### src/rtl/store_commit_drain.sv
// Commit-FIFO drain for retired stores: captures stores from the store queue, writes them
// to data memory in retire order over req/gnt/ack, then frees the store queue entry.
// Optional statistics counters are enabled by defining STORE_DRAIN_STATS_EN.
module store_commit_drain #(
  parameter int ADDR_WIDTH = 32,
  parameter int DATA_WIDTH = 32,
  parameter int FIFO_DEPTH = 16,
  parameter int CQ_DEPTH   = 4,
  localparam int IDW       = $clog2(FIFO_DEPTH)
) (
  input  logic                  clk,
  input  logic                  rst_n,
  input  logic                  retire_store_valid,
  input  logic [IDW-1:0]        retire_store_id,
  output logic [IDW-1:0]        sq_rd_id,
  input  logic [ADDR_WIDTH-1:0] sq_rd_addr,
  input  logic [DATA_WIDTH-1:0] sq_rd_data,
  input  logic [1:0]            sq_rd_size,
  output logic                  cq_full,
  output logic                  mem_req,
  output logic [ADDR_WIDTH-1:0] mem_addr,
  output logic [DATA_WIDTH-1:0] mem_wdata,
  output logic [3:0]            mem_wstrb,
  input  logic                  mem_gnt,
  input  logic                  mem_ack,
  output logic                  sq_free_valid,
  output logic [IDW-1:0]        sq_free_id,
  output logic                  drain_empty,
  output logic                  cq_overflow
`ifdef STORE_DRAIN_STATS_EN
  ,output logic [31:0]          stat_stores
  ,output logic [31:0]          stat_stall_cyc
`endif
);

  localparam int PW = $clog2(CQ_DEPTH);
  localparam int CW = PW + 1;
  localparam logic [CW-1:0] FULL_CNT = CW'(CQ_DEPTH);

  typedef enum logic [1:0] {S_IDLE, S_REQ, S_WAIT, S_FREE} state_t;

  state_t state, state_next;

  logic [IDW-1:0]        q_id   [CQ_DEPTH];
  logic [ADDR_WIDTH-1:0] q_addr [CQ_DEPTH];
  logic [DATA_WIDTH-1:0] q_data [CQ_DEPTH];
  logic [1:0]            q_size [CQ_DEPTH];

  logic [PW-1:0] wr_ptr, rd_ptr;
  logic [CW-1:0] count, count_next;
  logic          push, pop;

  logic [IDW-1:0]        head_id;
  logic [ADDR_WIDTH-1:0] head_addr;
  logic [DATA_WIDTH-1:0] head_data;
  logic [1:0]            head_size;
  logic [1:0]            head_o;
  logic [3:0]            lane_strb;
  logic [DATA_WIDTH-1:0] lane_data;

  assign sq_rd_id = retire_store_id;
  assign push     = retire_store_valid && (count != FULL_CNT);

  assign head_id   = q_id[rd_ptr];
  assign head_addr = q_addr[rd_ptr];
  assign head_data = q_data[rd_ptr];
  assign head_size = q_size[rd_ptr];

  // Payload storage needs no reset: entries are only read once count says they are valid.
  always_ff @(posedge clk) begin
    if (push) begin
      q_id[wr_ptr]   <= retire_store_id;
      q_addr[wr_ptr] <= sq_rd_addr;
      q_data[wr_ptr] <= sq_rd_data;
      q_size[wr_ptr] <= sq_rd_size;
    end
  end

  always_comb begin
    count_next = count;
    case ({push, pop})
      2'b10:   count_next = count + 1'b1;
      2'b01:   count_next = count - 1'b1;
      default: count_next = count;
    endcase
  end

  always_ff @(posedge clk or negedge rst_n) begin
    if (!rst_n) begin
      wr_ptr      <= '0;
      rd_ptr      <= '0;
      count       <= '0;
      cq_full     <= 1'b0;
      cq_overflow <= 1'b0;
    end else begin
      if (push) wr_ptr <= wr_ptr + 1'b1;
      if (pop)  rd_ptr <= rd_ptr + 1'b1;
      count   <= count_next;
      cq_full <= (count_next == FULL_CNT);
      if (retire_store_valid && (count == FULL_CNT)) cq_overflow <= 1'b1;
    end
  end

  always_ff @(posedge clk or negedge rst_n) begin
    if (!rst_n) state <= S_IDLE;
    else        state <= state_next;
  end

  always_comb begin
    state_next = state;
    case (state)
      S_IDLE:  if (count != '0) state_next = S_REQ;
      S_REQ:   if (mem_gnt) state_next = mem_ack ? S_FREE : S_WAIT;
      S_WAIT:  if (mem_ack) state_next = S_FREE;
      S_FREE:  state_next = S_IDLE;
      default: state_next = S_IDLE;
    endcase
  end

  // Misaligned halves/words and the reserved size go out with an all-zero strobe.
  always_comb begin
    head_o    = head_addr[1:0];
    lane_strb = '0;
    lane_data = head_data;
    case (head_size)
      2'd0: begin
        lane_strb = 4'b0001 << head_o;
        lane_data = {4{head_data[7:0]}};
      end
      2'd1: begin
        if (!head_o[0]) lane_strb = 4'b0011 << head_o;
        lane_data = {2{head_data[15:0]}};
      end
      2'd2:    if (head_o == 2'd0) lane_strb = 4'b1111;
      default: lane_strb = '0;
    endcase
  end

  always_comb begin
    mem_req       = 1'b0;
    mem_addr      = '0;
    mem_wdata     = '0;
    mem_wstrb     = '0;
    sq_free_valid = 1'b0;
    sq_free_id    = '0;
    pop           = 1'b0;
    case (state)
      S_REQ: begin
        mem_req   = 1'b1;
        mem_addr  = {head_addr[ADDR_WIDTH-1:2], 2'b00};
        mem_wdata = lane_data;
        mem_wstrb = lane_strb;
      end
      S_FREE: begin
        sq_free_valid = 1'b1;
        sq_free_id    = head_id;
        pop           = 1'b1;
      end
      default: ;
    endcase
    drain_empty = (count == '0) && (state == S_IDLE);
  end

`ifdef STORE_DRAIN_STATS_EN
  always_ff @(posedge clk or negedge rst_n) begin
    if (!rst_n) begin
      stat_stores    <= '0;
      stat_stall_cyc <= '0;
    end else begin
      if (state == S_FREE)             stat_stores    <= stat_stores + 32'd1;
      if (state == S_REQ && !mem_gnt)  stat_stall_cyc <= stat_stall_cyc + 32'd1;
    end
  end
`endif

endmodule

### config.mk
export PLATFORM = asap7
export DESIGN_NAME = store_commit_drain
export DESIGN_NICKNAME = d
export VERILOG_FILES = /design/src/rtl/store_commit_drain.sv
export SDC_FILE = /design/constraint.sdc
export NUM_CORES = 1
export LEC_CHECK = 0
export ABC_AREA = 1
export BUFFER_PORTS_ARGS = -buffer_cell BUFx2_ASAP7_75t_R
export CORE_MARGIN = 1.2
export CORE_UTILIZATION = 30
export CORNER = WC
export CTS_BUF_LIST = BUFx8_ASAP7_75t_R BUFx16f_ASAP7_75t_R
export CTS_CLUSTER_DIAMETER = 25
export CTS_CLUSTER_SIZE = 28
export DETAILED_ROUTE_END_ITERATION = 12
export GPL_TIMING_DRIVEN = 0
export PLACE_DENSITY = 0.47
export SYNTH_ARGS = -nofsm -noshare
export SYNTH_HDL_FRONTEND = slang
export SYNTH_SLANG_ARGS = --single-unit
export TNS_END_PERCENT = 50
### constraint.sdc
# times in ps, capacitances in fF
create_clock -name clk -period 519 [get_ports clk]
set_input_delay 51.9 -clock clk [delete_from_list [all_inputs] [get_ports clk]]
set_output_delay 51.9 -clock clk [all_outputs]
set_load 10 [all_outputs]
==> impl_metrics.yaml, run 1 <==
synth:
  synth_comb_area_leader: "compound AO/OA/AOI/OAI gates"
  avgSynthCellArea_um2: 0.129
  synthAdderAreaFrac_pct: 0
  synth_seq_area_share_pct: 43.6
  yosysWarnings: 1
  ys_seq_elements: 291
  synth.cell_area_um2: 197
  synth_xor_area_share_pct: 0.570
  synth_compound_area_share_pct: 30.6
  synth_cells: 1523
  synth_cell_types: 32
  synth_simple_gate_area_share_pct: 18.9
power:
  powerDensity_mw_per_mm2: 16000
  ir_drop_mv: 5.97
  p_leak_nw: 3050
timing:
  worstMarginPinSlew_ps: 132
  rsz0062_at_grt: "true"
  finClkSkew_ps: 12.4
  fin_crit_ps: 629
  finalCritPeriodShare_pct: 121
  slew_headroom_pct: 58.8
  setup_slack_ps: -110
  fmax_mhz: 1590
  setup_viol: 70
  hold_violations: 0
  slew_violations: 0
cts:
  clock_latency_ps: 122
  clk_pin_slew_worst_paths_ps: 29
  clock_path_buffers: 3
  cts.htree.levels: 1
  clockRootBuffer: "BUFx8"
  cts_tree: "built"
  clock_sinks: 291
  cts_inserted_buffers: 14
grt:
  grt_overflow: 0
  grt_pass1_wl_um: 8380
  grt_pass1_vias: 13600
  grt_max_degree: 30
  grtUsageTotal_pct: 8.58
floorplan:
  die_y_um: 28.0
  core_area_um2: 648
  ioPinCount: 156
  die_area_um2: 785
  start_util_pct: 30.4
  rows: 94
  die_w_um: 28.0
drt:
  vias: 15100
  drt_pass1_iterations: 4
  drc_errors: 0
  drt_iter0_drc: 204
  viasPerCell: 7.04
  totalWireLength_um: 5880
  antenna_left: 0
  wl_per_cell_um: 2.73
place:
  hpwlAfterDp_um: 4040
  io_buffers: 153
  globalplace.congestion: 0.580
  post_dp_cell_area_um2: 216
  pre_cts_slack_ps: -76.3
run_status:
  violations: "negative setup slack"
  status: "complete, but fails checks"
layout:
  fin_nets: 1988
  drive_above_1_share_pct: 36.4
  n_antenna_cell: 0
  fin_area_um2: 249
  area_delta_synth_final_pct: 26.2
worst_setup_path:
  critPathRequiredTime_ps: 467
  cp.arrival_ps: 577
  path_class: "flop to output port"
  cp_max_fo: 9
  rrSetupSlack_ps: 21
  endpoint_kind: "output port"
  worstSetupStartpointType: "flop"
run:
  drv_cap: 0
hold_path:
  hold_path.class: "primary input to flop"
==> Yosys cell counts, drive strengths merged <==
master / number / area share (%)
XNOR2: 1 / 0.081
XOR2: 6 / 0.49
AOI21: 67 / 4.0
BUF: 127 / 5.1
TIELO: 1 / 0.022
NOR2: 230 / 10
OAI22: 12 / 0.89
OAI21: 14 / 0.83
AO21: 383 / 17
NAND2: 171 / 7.7
DFFASRHQN: 11 / 2.1
OA21: 137 / 7.1
DFFHQN: 280 / 41
AND2: 12 / 0.56
AOI22: 1 / 0.074
AO32: 3 / 0.18
AO31: 1 / 0.12
TIEHI: 1 / 0.022
AOI211: 5 / 0.44
AND4: 1 / 0.052
OR3: 1 / 0.044
INV: 52 / 1.2
NAND3: 1 / 0.081
AND3: 5 / 0.22
==> worst max-delay path, cell delays in order (launching register included) <==
cell and delay (ps):
DFFASRHQNx1 116, BUFx6f 48, OAI21x1 30, OAI22x1 48, BUFx6f 47, BUFx12f 30, AOI21x1 35, NOR2x1 30
AOI21x1 24, BUFx6f 40
==> routing by layer <==
metal	vias to the layer above	global-route usage, %	wire, um
M1	5812	-	-
M2	8546	21.4	2620
M3	687	17.4	2790
M4	97	1.45	335
M5	0	1.34	134
M6	0	0	0
M7	-	0	0
==> registers in the layout, summed over array words and instances (netlist names), 2 cells and up <==
name,cells
q_id,16
count,3
q_data,128
q_addr,128
state,2
q_size,8
rd_ptr,2
wr_ptr,2
==> area by class of cell <==
| class | instances | area [um^2] |
|---|---|---|
| fill | 3270 | 400 |
| multi-input combinational | 1051 | 100 |
| sequential | 291 | 85.8 |
| timing repair buffer | 364 | 34.2 |
| buffer | 126 | 13.8 |
| tap | 236 | 6.88 |
| clock buffer | 15 | 4.37 |
| inverter | 52 | 2.41 |
| tie | 13 | 0.569 |
| clock inverter | 3 | 0.496 |
==> final timing paths <==
path / start / to / cells after the start
setup reg to reg: count[1] / q_id[1][2] / 7
hold reg to reg: q_addr[3][8] / q_addr[3][8] / 2
setup / recovery: rd_ptr[1] / mem_wdata[25] / 9
max in group asynchronous: rst_n / count[1] / 5
min in group asynchronous: rst_n / wr_ptr[0] / 5
hold / removal: retire_store_id[1] / q_id[1][1] / 3
==> metrics by stage <==
| step | power (mW) | hold slack [ps] | utilization, % | TNS [ps] | cells |
|---|---|---|---|---|---|
| 2_1_floorplan | 2.90 | 23.7 | - | 0 | 1534 |
| 4_1_cts | 3.85 | 0.137 | 37.3 | -6127 | 2115 |
| 3_3_place_gp | 3.28 | 65.3 | 33.2 | -2836 | 1923 |
| 3_5_place_dp | 3.28 | 66.0 | 33.2 | -3032 | 1923 |
| 5_1_grt | 4.10 | 0.0249 | 38.4 | -7910 | 2151 |
| 6_report | 3.97 | 5.96 | 38.4 | -6336 | 2151 |
==> power by group <==
part | total, mW | switching, mW | internal (mW) | leakage [nW]
combinational | 2.47 | 1.33 | 1.14 | 2040
sequential | 1.18 | 0.174 | 1.01 | 905
clock | 0.319 | 0.175 | 0.143 | 100
==> repair_timing <==
action,CTS,global route
pin swaps,27,46
hold buffers,159,3
endpoints found under the hold margin,294,6
resized for setup,317,77
endpoints found under the setup margin,108,298
gates cloned,1,7
setup buffers,14,27
==> kinds of logic (layout without fill, tap and decap cells) <==
group,after synthesis,in the layout
compound gates,623,623
simple gates,421,421
flops,291,291
buf+inv,179,560
xor+xnor,7,7
other cells,2,13
==> cells in the final DEF, fill, tap and decap left out, drive strengths merged, types with 12 or more instances in the layout <==
cell | Yosys | routed
AND2 | 12 | 12
AO21 | 383 | 383
AOI21 | 67 | 67
BUF | 127 | 505
DFFHQN | 280 | 280
INV | 52 | 54
NAND2 | 171 | 171
NOR2 | 230 | 230
OA21 | 137 | 137
OAI21 | 14 | 14
OAI22 | 12 | 12
(Power assumes the default switching activity.)
==> run 2: changes to the inputs <==
- CORE_ASPECT_RATIO: unset -> 1.5
- SETUP_SLACK_MARGIN: unset -> 5.0
- clock period: 519 -> 600 ps (I/O delays scaled with it)
==> impl_metrics.yaml, run 2 (synthesized netlist as in run 1, its figures left out) <==
timing:
  finalCritPeriodShare_pct: 104
  fmax_mhz: 1600
  hold_violations: 0
  slew_headroom_pct: 59.2
  rsz0062_at_grt: "true"
  setup_viol: 26
  finClkSkew_ps: 8.65
  setup_slack_ps: -25.0
  worstMarginPinSlew_ps: 131
  slew_violations: 0
  whs_ps: 2.88
  fin_crit_ps: 625
worst_setup_path:
  cp_num_buf_inv: 5
  path_class: "flop to output port"
  critical_path.top_delay_family: "buffers and inverters"
  slowest_stage: "DFFASRHQNx1"
  rrSetupSlack_ps: 69
  cp.arrival_ps: 565
  crit_chain: "INVx2, BUFx6f, NOR2x2, OAI22x1, BUFx6f, NAND2x2, BUFx6f, NOR2x2, NOR2x1, AOI21x1, BUFx6f"
  cp_max_fo: 5
  critPathRequiredTime_ps: 540
  crit_path_max_incr_delay_ps: 112
  worstSetupStartpointType: "flop"
  rr_startpoint: "count[1]"
  cpMostUsedCell: "BUFx6f"
  r2r-end: "q_data[3][21]"
  endpoint_kind: "output port"
  worstRegToRegCells: 7
cts:
  clockRootBuffer: "BUFx8"
  clock_sinks: 291
  clock_latency_ps: 121
  cts_inserted_buffers: 14
  clock_path_buffers: 3
  cts_tree: "built"
  cts.htree.levels: 1
  clk_pin_slew_worst_paths_ps: 36
drt:
  dr_wl_m3_um: 3130
  viasPerCell: 7.00
  m4_length_um: 334
  vias: 14900
  top_layer: "M5"
  wl_per_cell_um: 2.79
  antenna_left: 0
  totalWireLength_um: 5920
  wl_m2_um: 2360
  drt_iter0_drc: 187
  drc_errors: 0
  drt_pass1_iterations: 4
floorplan:
  core_area_um2: 647
  die_w_um: 23.3
  die_y_um: 33.8
  start_util_pct: 30.4
  ioPinCount: 156
  die_area_um2: 788
  rows: 115
power:
  p_comb_share_pct: 61.6
  powerDensity_mw_per_mm2: 13800
  pwr-share-clk_pct: 8.1
  switching_power_mw: 1.45
  p_leak_nw: 2960
  sw_frac_of_total_pct: 43.0
  seqPwrFrac_pct: 30.3
  ir_drop_mv: 6.60
  p_int_mw: 1.92
  finalPower_mw: 3.38
layout:
  fin_area_um2: 245
  final_common_cell: "AO21x1"
  reg_top3: "q_addr x128, q_data x128, q_id x16"
  fin_nets: 1968
  final_cells: 2125
  n_antenna_cell: 0
  final_cell_mix: "AO21x1, BUFx2, DFFHQNx1, NOR2x1, NAND2x1"
  final_util_pct: 37.8
  area_delta_synth_final_pct: 24.3
  drive_above_1_share_pct: 36.0
grt:
  grt_pass1_vias: 13600
  grtUsageTotal_pct: 8.79
  grt_pass1_wl_um: 8480
  grt_overflow: 0
  grt_max_degree: 30
run_status:
  status: "complete, but fails checks"
  violations: "negative setup slack"
place:
  globalplace.congestion: 0.573
  hpwlAfterDp_um: 4200
  io_buffers: 153
  placed_cells: 1917
  post_dp_cell_area_um2: 215
hold_path:
  hp-start: "sq_rd_data[2]"
  hold_path.class: "primary input to flop"
  min_delay_worst_endpoint: "q_data[3][2]"
  min_delay_path_depth: 3
run:
  drv_cap: 0
## run 2: what timing repair did
item                                    in CTS  in global routing
endpoints found under the setup margin      70                 70
setup buffers                               22                  4
gates resized for setup                    291                 67
cloned                                       2                  2
endpoints found under the hold margin      282                 25
hold buffers                               146                 17
pin swaps                                   40                 28
## run 2: area by class of cell
class | instances | area, um^2
inverter | 52 | 2.45
multi-input combinational | 1051 | 100
sequential | 291 | 85.8
fill | 3164 | 402
buffer | 124 | 12.8
tie | 13 | 0.569
clock buffer | 14 | 4.05
tap | 230 | 6.71
timing repair buffer | 346 | 31.4
clock inverter | 4 | 0.875
## run 2: worst max path at each step
stage	startpoint	endpoint	slack, ps	depth (start not counted)
floorplan	rd_ptr[1]	mem_wdata[30]	72	9
global placement	rd_ptr[1]	mem_wdata[27]	7	9
detailed placement	rd_ptr[1]	mem_wdata[27]	7	9
CTS	rd_ptr[1]	mem_wdata[24]	-29	11
global route	rd_ptr[1]	mem_wdata[30]	-46	10
finish	rd_ptr[1]	mem_wdata[27]	-25	11
## run 2: power by group through the flow
stage	sequential (mW)	clock [mW]	combinational (mW)
3_5_place_dp	1.04	0	1.80
4_1_cts	1.02	0.279	2.02
5_1_grt	1.04	0.291	2.17
6_report	1.02	0.274	2.08
2_1_floorplan	1.02	0	1.49
3_3_place_gp	1.04	0	1.80
## run 2: per-layer routing
metal	up-vias	GRT usage, %
M4	85	1.46
M2	8419	19.7
M3	593	19.6
M6	0	0
M7	-	0
M1	5772	-
M5	0	1.42
## run 2: metrics by stage
stage	setup WS (ps)	TNS (ps)
finish	-25.0	-306
global route	-46.4	-1301
CTS	-28.9	-566
detailed placement	6.60	0
floorplan	72.1	0
global placement	6.52	0
## run 2: worst reg2reg max path, stage delays in order, from the launching register on
cell and delay, ps:
DFFASRHQNx1 113, NAND2x2 31, OAI21x1 68, NOR2x2 64, NAND2x2 65, BUFx6f 60, BUFx3 63, OA21x2 47
==> run 3: changes to the inputs <==
- CORE_MARGIN: 1.2 -> 1.5
- REMOVE_ABC_BUFFERS: unset -> 1
==> impl_metrics.yaml, run 3 (synthesized netlist as in run 1, its figures left out) <==
hold_path:
  hold_path.class: "primary input to flop"
  hp-start: "sq_rd_addr[1]"
layout:
  final_cells: 2155
  final_common_cell: "AO21x1"
  drive_above_1_share_pct: 37.1
  reg_top3: "q_addr x128, q_data x128, q_id x16"
  n_antenna_cell: 0
  area_delta_synth_final_pct: 32.6
  final_cell_mix: "AO21x1, DFFHQNx1, BUFx2, NOR2x1, NAND2x1"
  fin_nets: 1998
worst_setup_path:
  critPathRequiredTime_ps: 540
  rrSetupSlack_ps: 1
  worstRegToRegCells: 13
  crit_start: "rd_ptr[0]"
  path_class: "flop to output port"
  rr_startpoint: "count[1]"
  endpoint_kind: "output port"
  r2r-end: "q_addr[0][11]"
  cp-endpoint: "mem_wdata[25]"
  worstSetupStartpointType: "flop"
  cp.arrival_ps: 660
  cp_max_fo: 6
grt:
  grt_pass1_wl_um: 7660
  grt_max_degree: 35
  grt_pass1_vias: 13600
  grt_overflow: 0
  grtUsageTotal_pct: 7.28
timing:
  fin_crit_ps: 720
  finClkSkew_ps: 12.0
  slew_violations: 0
  setup_slack_ps: -120
  slew_headroom_pct: 58.9
  setup_tns_ps: -4696
  setup_viol: 70
  rsz0062_at_grt: "true"
  finalCritPeriodShare_pct: 120
  hold_violations: 0
  fmax_mhz: 1390
  worstMarginPinSlew_ps: 131
run:
  drv_cap: 0
floorplan:
  die_w_um: 23.9
  core_area_um2: 649
  rows: 115
  die_y_um: 34.4
  die_area_um2: 823
  start_util_pct: 30.4
  ioPinCount: 156
power:
  powerDensity_mw_per_mm2: 13800
  p_comb_share_pct: 63.9
  p_int_mw: 2.14
  seqPwrFrac_pct: 28.4
  ir_drop_mv: 6.47
  switching_power_mw: 1.45
  sw_frac_of_total_pct: 40.3
  p_leak_nw: 3420
  pwr-share-clk_pct: 7.6
place:
  io_buffers: 153
  hpwlAfterDp_um: 3330
  placed_cells: 1875
  globalplace.congestion: 0.518
  pre_cts_slack_ps: -334
drt:
  dr_wl_m3_um: 2640
  vias: 14400
  wl_per_cell_um: 2.38
  m4_length_um: 285
  drt_iter0_drc: 157
  antenna_left: 0
  drt_pass1_iterations: 4
  totalWireLength_um: 5130
  drc_errors: 0
  wl_m2_um: 2080
  viasPerCell: 6.67
cts:
  clock_path_buffers: 3
  clk_pin_slew_worst_paths_ps: 30
  cts_inserted_buffers: 14
  cts_tree: "built"
  cts.htree.levels: 1
  clockRootBuffer: "BUFx8"
  clock_sinks: 291
  clock_latency_ps: 121
run_status:
  status: "complete, but fails checks"
  violations: "negative setup slack"
run 3: changes by cell type in the layout (fill, tap and decap cells not counted), moves of 4 or more:
cell	before	now
BUFx2	315	276
BUFx6f	80	133
BUFx12f	12	48
BUFx16f	11	25
BUFx4f	31	1
BUFx12	0	4
BUFx3	32	20
run 3: what timing repair did:
action	4_1_cts	5_1_grt
hold buffers	152	14
hold endpoints to repair	290	21
gates resized for setup	320	72
setup buffers	60	27
pin swaps	52	39
setup endpoints to repair	82	79
cloned	10	3
run 3: final cells by class:
cell class                 count  area (um^2)
inverter                      52         2.67
sequential                   291         85.8
fill                        3144          388
tap                          230         6.71
clock inverter                 3        0.496
multi-input combinational   1051          100
clock buffer                  15         4.37
timing repair buffer         500         60.2
tie                           13        0.569
run 3: layer usage:
layer | GRT usage (%) | up-vias | share of wire, %
M7 | 0 | - | 0
M6 | 0 | 0 | 0
M5 | 1.37 | 0 | 2.3
M4 | 1.42 | 86 | 5.6
M3 | 15.7 | 513 | 52
M2 | 16.6 | 7937 | 41
M1 | - | 5832 | -
run 3: worst max-delay path, cell delays in order (launching register included):
cell,delay [ps]
DFFASRHQNx1,102
BUFx6f,42
BUFx12f,27
BUFx12f,26
INVx8,11
BUFx24,31
OAI21x1,20
OAI22x1,33
BUFx6f,36
BUFx12f,24
NAND2x2,19
BUFx6f,43
NOR2x2,22
NOR2x1,20
AOI21x1,24
BUFx6f,43
run 3: metrics by stage:
step | power, mW | utilization, % | instance area [um^2] | hold slack (ps)
after floorplan | 2.55 | - | 187 | 31.8
after global placement | 2.56 | 31.6 | 205 | 72.6
after detailed placement | 2.89 | 34.0 | 221 | 72.7
after CTS | 3.53 | 39.4 | 255 | 0.164
after global routing | 3.73 | 40.2 | 261 | 0.174
final | 3.60 | 40.2 | 261 | 5.93
run 3: worst min path at each step:
stage | slack [ps] | depth (start not counted) | end
after floorplan | 32 | 0 | count[0]
after global placement | 73 | 1 | cq_overflow
after detailed placement | 73 | 1 | cq_overflow
after CTS | 0.2 | 3 | q_data[0][20]
after global routing | 0.2 | 3 | q_data[0][18]
final | 6 | 3 | q_addr[1][1]
run 3: power by group through the flow:
| stage | Clock, mW | Combinational, mW | Sequential (mW) |
|---|---|---|---|
| floorplan | 0 | 1.49 | 1.06 |
| global placement | 0 | 1.49 | 1.07 |
| detailed placement | 0 | 1.85 | 1.04 |
| CTS | 0.282 | 2.22 | 1.02 |
| global route | 0.295 | 2.40 | 1.04 |
| finish | 0.275 | 2.30 | 1.02 |
